[config.mk]
export PLATFORM = asap7
export DESIGN_NAME = focus_search_ctrl
export DESIGN_NICKNAME = d
export VERILOG_FILES = /design/src/rtl/focus_search_ctrl.sv
export SDC_FILE = /design/constraint.sdc
export NUM_CORES = 1
export LEC_CHECK = 0
export BUFFER_PORTS_ARGS = -buffer_cell BUFx2_ASAP7_75t_R
export CAP_MARGIN = 20
export CORE_ASPECT_RATIO = 1.4
export CORE_MARGIN = 0.5
export CORE_UTILIZATION = 60
export CORNER = BC
export DETAILED_ROUTE_END_ITERATION = 10
export PLACE_DENSITY = 0.88
export SYNTH_ARGS = -nofsm -noshare
export SYNTH_HDL_FRONTEND = slang
export SYNTH_SLANG_ARGS = --single-unit
[constraint.sdc]
# times in ps, capacitances in fF
create_clock -name VIDEO_CLK -period 460 [get_ports VIDEO_CLK]
set_clock_uncertainty 10 [all_clocks]
set_input_delay 69 -clock VIDEO_CLK [delete_from_list [all_inputs] [get_ports VIDEO_CLK]]
set_output_delay 69 -clock VIDEO_CLK [all_outputs]
set_load 1 [all_outputs]
[src/rtl/focus_search_ctrl.sv]
// Autofocus search sequencer: coarse sweep, optional fine sweep, park at the sharpest code.
// Define FOCUS_FINE_PASS_EN to build the fine sweep around the coarse best.
module focus_search_ctrl #(
  parameter int         MAX_STEP      = 1023,
  parameter int         COARSE_INC    = 64,
  parameter int         FINE_INC      = 8,
  parameter int         SETTLE_FRAMES = 1,
  parameter logic [3:0] SLEW          = 4'hF
) (
  input  logic        VIDEO_CLK,
  input  logic        RESET,
  input  logic        START,
  input  logic        FRAME_DONE,
  input  logic [31:0] SHARP,
  input  logic        VCM_ACK,
  output logic        VCM_REQ,
  output logic [15:0] VCM_DATA,
  output logic [9:0]  STEP,
  output logic [9:0]  BEST_STEP,
  output logic [31:0] BEST_SHARP,
  output logic        VCM_END
);

  typedef enum logic [2:0] {
    S_IDLE,
    S_MOVE,
    S_SETTLE,
    S_MEASURE,
    S_NEXT,
    S_FINAL_MOVE,
    S_DONE
  } state_e;

  localparam logic [10:0] MAX_W    = 11'(MAX_STEP);
  localparam logic [10:0] COARSE_W = 11'(COARSE_INC);
  localparam logic [10:0] FINE_W   = 11'(FINE_INC);
  localparam logic [7:0]  SETTLE_W = 8'(SETTLE_FRAMES);

  state_e      state_q, state_d;
  logic [9:0]  step_q, step_d;
  logic [9:0]  best_step_q, best_step_d;
  logic [31:0] best_sharp_q, best_sharp_d;
  logic [7:0]  settle_q, settle_d;
  logic        fine_q, fine_d;
  logic        first_q, first_d;

  logic [10:0] inc_w;
  logic [10:0] sum_w;
  logic [10:0] lim_w;

  assign inc_w = fine_q ? FINE_W : COARSE_W;
  assign sum_w = {1'b0, step_q} + inc_w;

`ifdef FOCUS_FINE_PASS_EN
  logic [10:0] hi_q, hi_d;
  logic [10:0] lo_w;
  logic [10:0] hi_w;
  logic [10:0] bsum_w;

  // Window bounds stay 11 bits wide so the clamp sees the true sum.
  assign bsum_w = {1'b0, best_step_q} + COARSE_W;
  assign hi_w   = (bsum_w > MAX_W) ? MAX_W : bsum_w;
  assign lo_w   = ({1'b0, best_step_q} >= COARSE_W) ?
                  ({1'b0, best_step_q} - COARSE_W) : 11'd0;
  assign lim_w  = fine_q ? hi_q : MAX_W;

  always_ff @(posedge VIDEO_CLK) begin
    if (RESET) begin
      hi_q <= 11'd0;
    end else begin
      hi_q <= hi_d;
    end
  end
`else
  assign lim_w = MAX_W;
`endif

  always_ff @(posedge VIDEO_CLK) begin
    if (RESET) begin
      state_q      <= S_IDLE;
      step_q       <= 10'd0;
      best_step_q  <= 10'd0;
      best_sharp_q <= 32'd0;
      settle_q     <= 8'd0;
      fine_q       <= 1'b0;
      first_q      <= 1'b0;
    end else begin
      state_q      <= state_d;
      step_q       <= step_d;
      best_step_q  <= best_step_d;
      best_sharp_q <= best_sharp_d;
      settle_q     <= settle_d;
      fine_q       <= fine_d;
      first_q      <= first_d;
    end
  end

  always_comb begin
    state_d      = state_q;
    step_d       = step_q;
    best_step_d  = best_step_q;
    best_sharp_d = best_sharp_q;
    settle_d     = settle_q;
    fine_d       = fine_q;
    first_d      = first_q;
`ifdef FOCUS_FINE_PASS_EN
    hi_d         = hi_q;
`endif
    unique case (state_q)
      S_IDLE, S_DONE: begin
        if (START) begin
          step_d       = 10'd0;
          best_step_d  = 10'd0;
          best_sharp_d = 32'd0;
          fine_d       = 1'b0;
          first_d      = 1'b1;
          state_d      = S_MOVE;
        end
      end
      S_MOVE: begin
        if (VCM_ACK) begin
          settle_d = SETTLE_W;
          state_d  = S_SETTLE;
        end
      end
      S_SETTLE: begin
        if (settle_q == 8'd0) begin
          state_d = S_MEASURE;
        end else if (FRAME_DONE) begin
          settle_d = settle_q - 8'd1;
          if (settle_q == 8'd1) state_d = S_MEASURE;
        end
      end
      S_MEASURE: begin
        if (FRAME_DONE) begin
          // Strict compare: a tie keeps the earlier, lower code.
          if (first_q || (SHARP > best_sharp_q)) begin
            best_step_d  = step_q;
            best_sharp_d = SHARP;
          end
          first_d = 1'b0;
          state_d = S_NEXT;
        end
      end
      S_NEXT: begin
        if (sum_w <= lim_w) begin
          step_d  = sum_w[9:0];
          state_d = S_MOVE;
        end else if (!fine_q) begin
`ifdef FOCUS_FINE_PASS_EN
          step_d  = lo_w[9:0];
          hi_d    = hi_w;
          fine_d  = 1'b1;
          state_d = S_MOVE;
`else
          step_d  = best_step_q;
          state_d = S_FINAL_MOVE;
`endif
        end else begin
          step_d  = best_step_q;
          state_d = S_FINAL_MOVE;
        end
      end
      S_FINAL_MOVE: begin
        if (VCM_ACK) state_d = S_DONE;
      end
      default: state_d = S_IDLE;
    endcase
  end

  assign VCM_REQ    = (state_q == S_MOVE) || (state_q == S_FINAL_MOVE);
  assign VCM_END    = (state_q == S_IDLE) || (state_q == S_DONE);
  assign VCM_DATA   = {2'b00, step_q, SLEW};
  assign STEP       = step_q;
  assign BEST_STEP  = best_step_q;
  assign BEST_SHARP = best_sharp_q;

endmodule

==> impl_metrics.ini, run 1 <==
[grt]
grt_usage_pct = 11.6
grt_pass1_vias = 4367
grt_max_degree = 44
grt_overflow = 0
grt_first_pass_wirelength_um = 1810

[routing]
drc = 0
ant_nets = 0
viasPerCell = 7.06
wire_per_inst_um = 1.69
firstDrtPassIters = 4
drt_iter0_markers = 130
wirelength_um = 1100
num_vias = 4602

[synth]
syn_inst = 489
synth_cell_types = 33
syn_area_per_cell_um2 = 0.120
ys_seq_area_share_pct = 31.9
synth_ff_type = DFFHQNx1
yosys-top-cells-count = INVx1, DFFHQNx1, OA211x2, AO21x1, NOR2x1
yosysMostFrequentCell = INVx1
ys_top_cells_by_area = DFFHQNx1, OA211x2, AO21x1
netlist_area_um2 = 58.5
synth_top_area_share_pct = 31.9
synth.ff_latch_count = 64
yosys.area.top_type = DFFHQNx1
yosys_warnings = 1
synthArstFlopShare_pct = 0

[power]
power.switching_mw = 0.172
power.leakage_nw = 44.8
seqPwrFrac_pct = 44.6
p_int_mw = 0.388
combinationalPowerShare_pct = 30.5
switching_share_pct = 30.7
p_per_area_nw_per_um2 = 8370
max-vdd-ir-drop_v = 0.00321
power.share.clock_pct = 24.9

[placement]
gp_congestion = 0.546
port_buffers = 100
pre_cts_ws_ps = 134
place_area_um2 = 65.5
hpwlAfterDp_um = 801

[critical_path]
cp-end-kind = flop
worstSetupStartpoint = BEST_SHARP[1]$_SDFFE_PP0P_
worstPathRequired_ps = 494
r2r_slack_ps = 158
reg2reg_depth = 9
crit_arrival_ps = 336
crit_type = flop to flop
cp_max_fo = 42
start_kind = flop
reg2reg_from = BEST_SHARP[1]$_SDFFE_PP0P_
reg2reg_to = BEST_SHARP[20]$_SDFFE_PP0P_
crit_end = BEST_SHARP[20]$_SDFFE_PP0P_

[clock_network]
clockRootBuffer = BUFx4
clock_path_buffers = 2
postCtsSetupBuffers = 0
clkLatencyLatePin_ps = 46
numCtsBuffers = 9
htree_levels = 3
cts_tree = done
path_clk_slew_ps = 16
cts_hold_buf = 0
clock_sinks = 64
cts_resized = 0

[sta]
setup_ws_ps = 158
tns_ps = 0
slew_violations = 0
period_minus_slack_ps = 302
period_share_pct = 65.7
finalHoldViolations = 0
slew_headroom_pct = 41.7
max_freq_mhz = 3310
tightest_slew_ps = 187
setup_viol_count_final = 0
rsz0062_at_grt = no

[final_layout]
diodes = 0
fill_cells = 525
syn2layout_area_growth_pct = 14.3
drive_gt1_share_pct = 45.1
final_area_um2 = 66.9
finalNetCount = 600

[min_path]
hold_depth = 2
hold_start = RESET
hold_path_class = primary input to flop

[flow_run]
maxCapViolCount = 0

[floorplan]
dieHeight_um = 12.7
start_util_pct = 61.0
die_w_um = 9.35
coreArea_um2 = 95.9
core.rowCount = 43
die_area_um2 = 119
ios = 107

[outcome]
status = finished, final reports clean
how the worst min path moves through the flow:
stage | to | slack (ps)
finish | state_q[2]$_SDFFE_PP0P_ | 28
global route | state_q[2]$_SDFFE_PP0P_ | 27
CTS | state_q[2]$_SDFFE_PP0P_ | 27
detailed placement | first_q$_SDFFE_PP0P_ | 38
global placement | first_q$_SDFFE_PP0P_ | 37
floorplan | first_q$_SDFFE_PP0P_ | 36
flip-flops by register name, summed over array words and instances, names as in the netlist:
signal,flops
STEP,10
state_q,3
first_q,1
BEST_STEP,10
settle_q,8
BEST_SHARP,32
metrics by stage:
stage | instances | hold slack [ps] | total power, mW | util, %
after floorplan | 493 | 35.9 | 0.408 | -
after global placement | 638 | 37.0 | 0.425 | 68.3
after detailed placement | 638 | 37.6 | 0.426 | 68.3
after CTS | 652 | 27.5 | 0.560 | 69.7
after global routing | 652 | 27.0 | 0.575 | 69.7
final | 652 | 28.5 | 0.560 | 69.7
power groups by stage:
| stage | Combinational, mW | Sequential, mW | Clock, mW |
|---|---|---|---|
| floorplan | 0.156 | 0.251 | 0 |
| global placement | 0.168 | 0.257 | 0 |
| global route | 0.178 | 0.251 | 0.147 |
| detailed placement | 0.169 | 0.257 | 0 |
| finish | 0.170 | 0.250 | 0.140 |
| CTS | 0.170 | 0.250 | 0.140 |
routing by layer:
layer	track usage, %	vias up	wire length, µm
M6	0	0	0
M2	23.0	2457	377
M4	3.36	72	98
M7	0	-	0
M5	4.83	0	46
M3	24.9	284	578
M1	-	1789	-
final cells by class:
class / instances / area (µm²) / area share [%]
repair buffers: 103 / 7.55 / 11.3
inverters: 65 / 2.84 / 4.25
flip-flops and latches: 64 / 18.7 / 27.9
multi-input cells: 314 / 33.7 / 50.3
clock buffers: 14 / 1.41 / 2.11
tie cells: 6 / 0.262 / 0.392
well taps: 86 / 2.51 / 3.75
cells by family after synthesis:
logic type	after synthesis	share of synthesized area [%]
xor+xnor	27	7.40
flops	64	31.9
buf+inv	109	10.5
other cells	2	0.149
compound gates	152	28.9
fa+ha+maj	5	1.12
simple gates	130	20.1
critical path, stage by stage, from the launching register on:
cell      delay, ps
DFFHQNx1         54
OA211x2          38
OR4x1            27
OA31x2           18
OAI21x1          10
AO31x2           17
AOI211x1         18
BUFx3            37
OA211x2          39
AO21x1           17
cells in the final DEF (no fill, tap or decap), types with 3 or more instances in the layout:
| cell | count |
|---|---|
| AND2x2 | 25 |
| BUFx3 | 3 |
| MAJx2 | 5 |
| TIEHIx1 | 4 |
| AO22x1 | 5 |
| AO221x1 | 4 |
| BUFx2 | 102 |
| NAND2x1 | 11 |
| OR3x1 | 4 |
| DFFHQNx1 | 64 |
| AOI21x1 | 5 |
| OA211x2 | 57 |
| XOR2x2 | 22 |
| XNOR2x2 | 5 |
| AND3x1 | 11 |
| BUFx4 | 9 |
| OA21x2 | 11 |
| AND4x1 | 9 |
| AO21x1 | 54 |
| NOR2x1 | 54 |
| INVx1 | 65 |
| OR2x2 | 9 |
| OAI22x1 | 6 |
| AND5x1 | 3 |
| BUFx4f | 3 |
Note: power is estimated with default switching activity, not from simulation.
==> run 2, diff against run 1 <==
CORE_UTILIZATION = 50   (was 60)
PLACE_DENSITY = 0.79   (was 0.88)
clock period = 270 ps   (was 460 ps; I/O delays follow)
==> run 2 against run 1 <==
Against the previous run:
- die area is 18% higher
- critical path type unchanged
- critical endpoint is now BEST_STEP[4]$_SDFFE_PP0P_
- design area is 7.0% higher
- clock power grew to 2.6 times the previous value
- first-iteration DRC count is 14% lower
==> impl_metrics.ini, run 2 (synthesis gave the netlist of run 1 again) <==
[routing]
wl_m2_um = 413
ant_nets = 0
viasPerCell = 6.76
firstDrtPassIters = 4
drt_iter0_markers = 112
wl_m3_um = 657
wire_per_inst_um = 1.79
wirelength_um = 1250
dr_wl_m4_um = 122
num_vias = 4717
drc = 0

[critical_path]
crit_chain = OA211x2 -> OR4x1 -> OA31x2 -> OAI21x1 -> AO31x2 -> AOI211x1 -> BUFx6f -> NOR2x1 -> BUFx6f -> AO21x1
cp-end-kind = flop
crit_family = compound AO/OA/AOI/OAI gates
r2r_slack_ps = 7
cp.buffers_inverters = 2
worstPathRequired_ps = 298
cpMaxStageDelayCell = DFFHQNx1
cp_common_cell = BUFx6f
cp_slowest_stage_delay_ps = 47
cp_max_fo = 25
crit_type = flop to flop
crit_arrival_ps = 291
start_kind = flop

[flow_run]
maxCapViolCount = 0

[sta]
finalHoldViolations = 0
tightest_slew_ps = 91.5
period_share_pct = 97.3
period_minus_slack_ps = 263
timing.hold.ws_ps = 8.38
setup_viol_count_final = 0
slew_violations = 0
slew_headroom_pct = 71.4
max_freq_mhz = 3810
rsz0062_at_grt = no

[placement]
gp_congestion = 0.546
hpwlAfterDp_um = 905
port_buffers = 100
place_area_um2 = 68.8

[grt]
m2_usage_pct = 22.3
grt_pass1_vias = 4579
grt_first_pass_wirelength_um = 2000
grt_max_degree = 44
m3_usage_pct = 23.9
grt_usage_pct = 11.1
grt_overflow = 0
busiest_layer = M3
use_m4_pct = 2.14

[floorplan]
die_w_um = 10.1
coreArea_um2 = 115
core.rowCount = 47
start_util_pct = 50.8
ios = 107
dieHeight_um = 13.8
die_area_um2 = 140

[final_layout]
diodes = 0
seqCellArea_um2 = 18.7
drive_gt1_share_pct = 48.5
final_cell_mix = BUFx2, INVx1, DFFHQNx1
final_area_um2 = 71.6
syn2layout_area_growth_pct = 22.3
finalNetCount = 636
final_common_cell = BUFx2
largest_reg_flops = 32
fill_cells = 657
multi_input_area_um2 = 33.7

[clock_network]
clock_path_buffers = 2
clockRootBuffer = BUFx4
path_clk_slew_ps = 16
cts_tree = done
htree_levels = 3
clkLatencyLatePin_ps = 47
clock_sinks = 64
numCtsBuffers = 9

[power]
max-vdd-ir-drop_v = 0.00458
total_power_mw = 1.09
power.leakage_nw = 51.2
p_per_area_nw_per_um2 = 15200

[outcome]
status = finished, final reports clean

[min_path]
hold_path_class = primary input to flop
## run 2: cell count changes in the layout (fill, tap and decap cells not counted), sizes merged
cell,delta
BUF,+36
INV,+2
## run 2: through the flow
stage	util (%)	setup TNS, ps	cells	worst slack, ps
3_3_place_gp	59.8	-5.54	678	-0.888
3_5_place_dp	59.8	-96.8	678	-5.30
2_1_floorplan	-	0	493	0.224
5_1_grt	62.2	0	698	1.26
4_1_cts	61.9	0	695	4.93
6_report	62.2	0	698	7.40
## run 2: layout make-up
class | count | area share (%)
Tie cell | 6 | 0.367
Inverter | 65 | 3.97
Tap cell | 94 | 3.83
Multi-Input combinational cell | 314 | 47.0
Clock buffer | 14 | 3.10
Sequential cell | 64 | 26.1
Timing Repair Buffer | 139 | 15.5
Clock inverter | 2 | 0.204
## run 2: routing by layer
layer	up-vias	part of all wire [%]
M1	1863	-
M2	2484	33
M3	297	52
M4	73	9.7
M5	0	4.6
M6	0	0
M7	-	0
## run 2: repair_timing
action                     in CTS  in global routing
setup buffers                   0                  1
setup endpoints to repair       0                 14
hold buffers                    1                  0
gates resized for setup         0                  3
hold endpoints to repair        1                  0
## run 2: worst reg2reg max path, delay by kind of cell (launching register included)
kind,cells,stage delay (ps)
compound gates,6,115
flops,1,47
buf+inv,2,42
simple gates,2,41
## run 2: power breakdown
group	internal, mW	leakage, nW	total (mW)	switching [mW]
clock	0.220	2.05	0.357	0.138
combinational	0.157	38.6	0.312	0.155
sequential	0.399	10.5	0.420	0.0206
total	0.775	51.2	1.09	0.313
## run 2: path summary, 6_finish.rpt
path / end / start / depth (start not counted)
setup reg to reg: BEST_STEP[4]$_SDFFE_PP0P_ / BEST_SHARP[2]$_SDFFE_PP0P_ / 10
hold reg to reg: STEP[5]$_SDFFE_PP0P_ / STEP[5]$_SDFFE_PP0P_ / 2
hold / removal: first_q$_SDFFE_PP0P_ / FRAME_DONE / 3
setup / recovery: BEST_STEP[4]$_SDFFE_PP0P_ / BEST_SHARP[2]$_SDFFE_PP0P_ / 10
==> run 3, diff against run 2 <==
CORE_UTILIZATION = 30   (was 50)
PLACE_DENSITY = unset   (was 0.79)
==> run 3 against run 2 <==
Against the previous run:
- non-clock buffer count rose by 9
- sequential share of layout area decreased by 0.52 points
- sequential cell count did not move
- first-iteration DRC count decreased by 49%
- fmax decreased by 0.93%
- largest cell class unchanged
- highest routed layer unchanged
==> impl_metrics.ini, run 3 (synthesis gave the netlist of run 1 again) <==
[placement]
place_area_um2 = 70.4
hpwlAfterDp_um = 974
gp_congestion = 0.537
port_buffers = 100

[critical_path]
r2r_slack_ps = 5
worstPathRequired_ps = 304
start_kind = flop
cp-end-kind = flop
crit_chain = OA211x2 -> OR4x1 -> OA31x2 -> OAI21x1 -> AO31x2 -> AOI211x1 -> BUFx6f -> BUFx6f -> OA211x2 -> AO21x1
cp_slowest_stage_delay_ps = 48
crit_family = compound AO/OA/AOI/OAI gates
cpMaxStageDelayCell = DFFHQNx1
cp.buffers_inverters = 2
crit_type = flop to flop
cp_max_fo = 18
crit_arrival_ps = 299

[clock_network]
htree_levels = 3
path_clk_slew_ps = 16
clock_sinks = 64
clockRootBuffer = BUFx4
numCtsBuffers = 9
clkLatencyLatePin_ps = 46
clock_path_buffers = 2
cts_tree = done

[final_layout]
finalNetCount = 645
post-route-util_pct = 37.9
seqCellArea_um2 = 18.7
final_cell_mix = BUFx2, INVx1, DFFHQNx1
fill_cells = 1016
drive_gt1_share_pct = 49.6
syn2layout_area_growth_pct = 24.9
diodes = 0
multi_input_area_um2 = 33.7
final_common_cell = BUFx2
final_area_um2 = 73.1
largest_reg_flops = 32

[grt]
grt_max_degree = 43
grt_first_pass_wirelength_um = 2100
grt_overflow = 0
grt_usage_pct = 7.24
grt_pass1_vias = 4608

[routing]
dr_wl_m4_um = 88
num_vias = 4754
wl_m2_um = 469
wirelength_um = 1320
drt_iter0_markers = 57
wl_m3_um = 691
drc = 0
ant_nets = 0
wire_per_inst_um = 1.79
viasPerCell = 6.47
firstDrtPassIters = 4
highest_layer = M5

[floorplan]
core.rowCount = 61
die_area_um2 = 224
die_w_um = 12.8
coreArea_um2 = 193
start_util_pct = 30.3
dieHeight_um = 17.5
ios = 107

[sta]
setup_viol_count_final = 0
period_share_pct = 98.2
max_freq_mhz = 3770
tightest_slew_ps = 94.7
slew_headroom_pct = 70.4
slew_violations = 0
period_minus_slack_ps = 265
rsz0062_at_grt = no
finalHoldViolations = 0

[power]
p_per_area_nw_per_um2 = 14500
power.leakage_nw = 52.3
max-vdd-ir-drop_v = 0.00337

[flow_run]
maxCapViolCount = 0

[min_path]
hold_path_class = primary input to flop

[outcome]
status = finished, final reports clean
-- run 3: final timing paths --
path                                 endpoint                       start  depth (start not counted)
setup / recovery  BEST_SHARP[18]$_SDFFE_PP0P_  BEST_SHARP[2]$_SDFFE_PP0P_                         10
hold / removal           first_q$_SDFFE_PP0P_                  FRAME_DONE                          3
setup reg to reg  BEST_SHARP[18]$_SDFFE_PP0P_  BEST_SHARP[2]$_SDFFE_PP0P_                         10
hold reg to reg          first_q$_SDFFE_PP0P_        first_q$_SDFFE_PP0P_                          2
-- run 3: stage by stage --
stage | instances | hold slack (ps) | TNS, ps | power [mW] | setup slack (ps)
3_5_place_dp | 715 | 37.8 | -218 | 0.743 | -9.26
3_3_place_gp | 715 | 37.5 | -111 | 0.741 | -5.43
2_1_floorplan | 493 | 35.9 | 0 | 0.694 | 0.224
6_report | 735 | 7.29 | 0 | 1.06 | 4.92
5_1_grt | 735 | 5.37 | 0 | 1.09 | 0.215
4_1_cts | 732 | 5.87 | -1.77 | 1.06 | -0.880
-- run 3: repair_timing --
action | 4_1_cts | 5_1_grt
hold buffers | 1 | 0
endpoints found under the setup margin | 8 | 42
setup buffers | 0 | 2
resized for setup | 1 | 6
hold endpoints to repair | 1 | 0
cloned | 0 | 1
-- run 3: per-layer routing --
metal	GRT usage, %	vias to the layer above
M2	14.4	2531
M6	0	0
M1	-	1881
M7	0	-
M4	1.77	79
M3	15.9	263
M5	3.11	0
-- run 3: area by class of cell --
type                            count  area share [%]
Sequential cell                    64            25.5
Inverter                           65            3.89
Multi-Input combinational cell    314            46.1
Clock buffer                       16            2.89
Timing Repair Buffer              148            16.3
Tap cell                          122            4.87
Tie cell                            6           0.359
-- run 3: power by group --
group	internal [mW]	switching, mW
Clock	0.197	0.133
Combinational	0.157	0.150
Sequential	0.399	0.0254
-- run 3: worst register-to-register path: cells and delay by family, from the launching register on --
kind            cells  stage delay, ps
flops               1              48
compound gates      7             140
simple gates        1              27
buf+inv             2              38
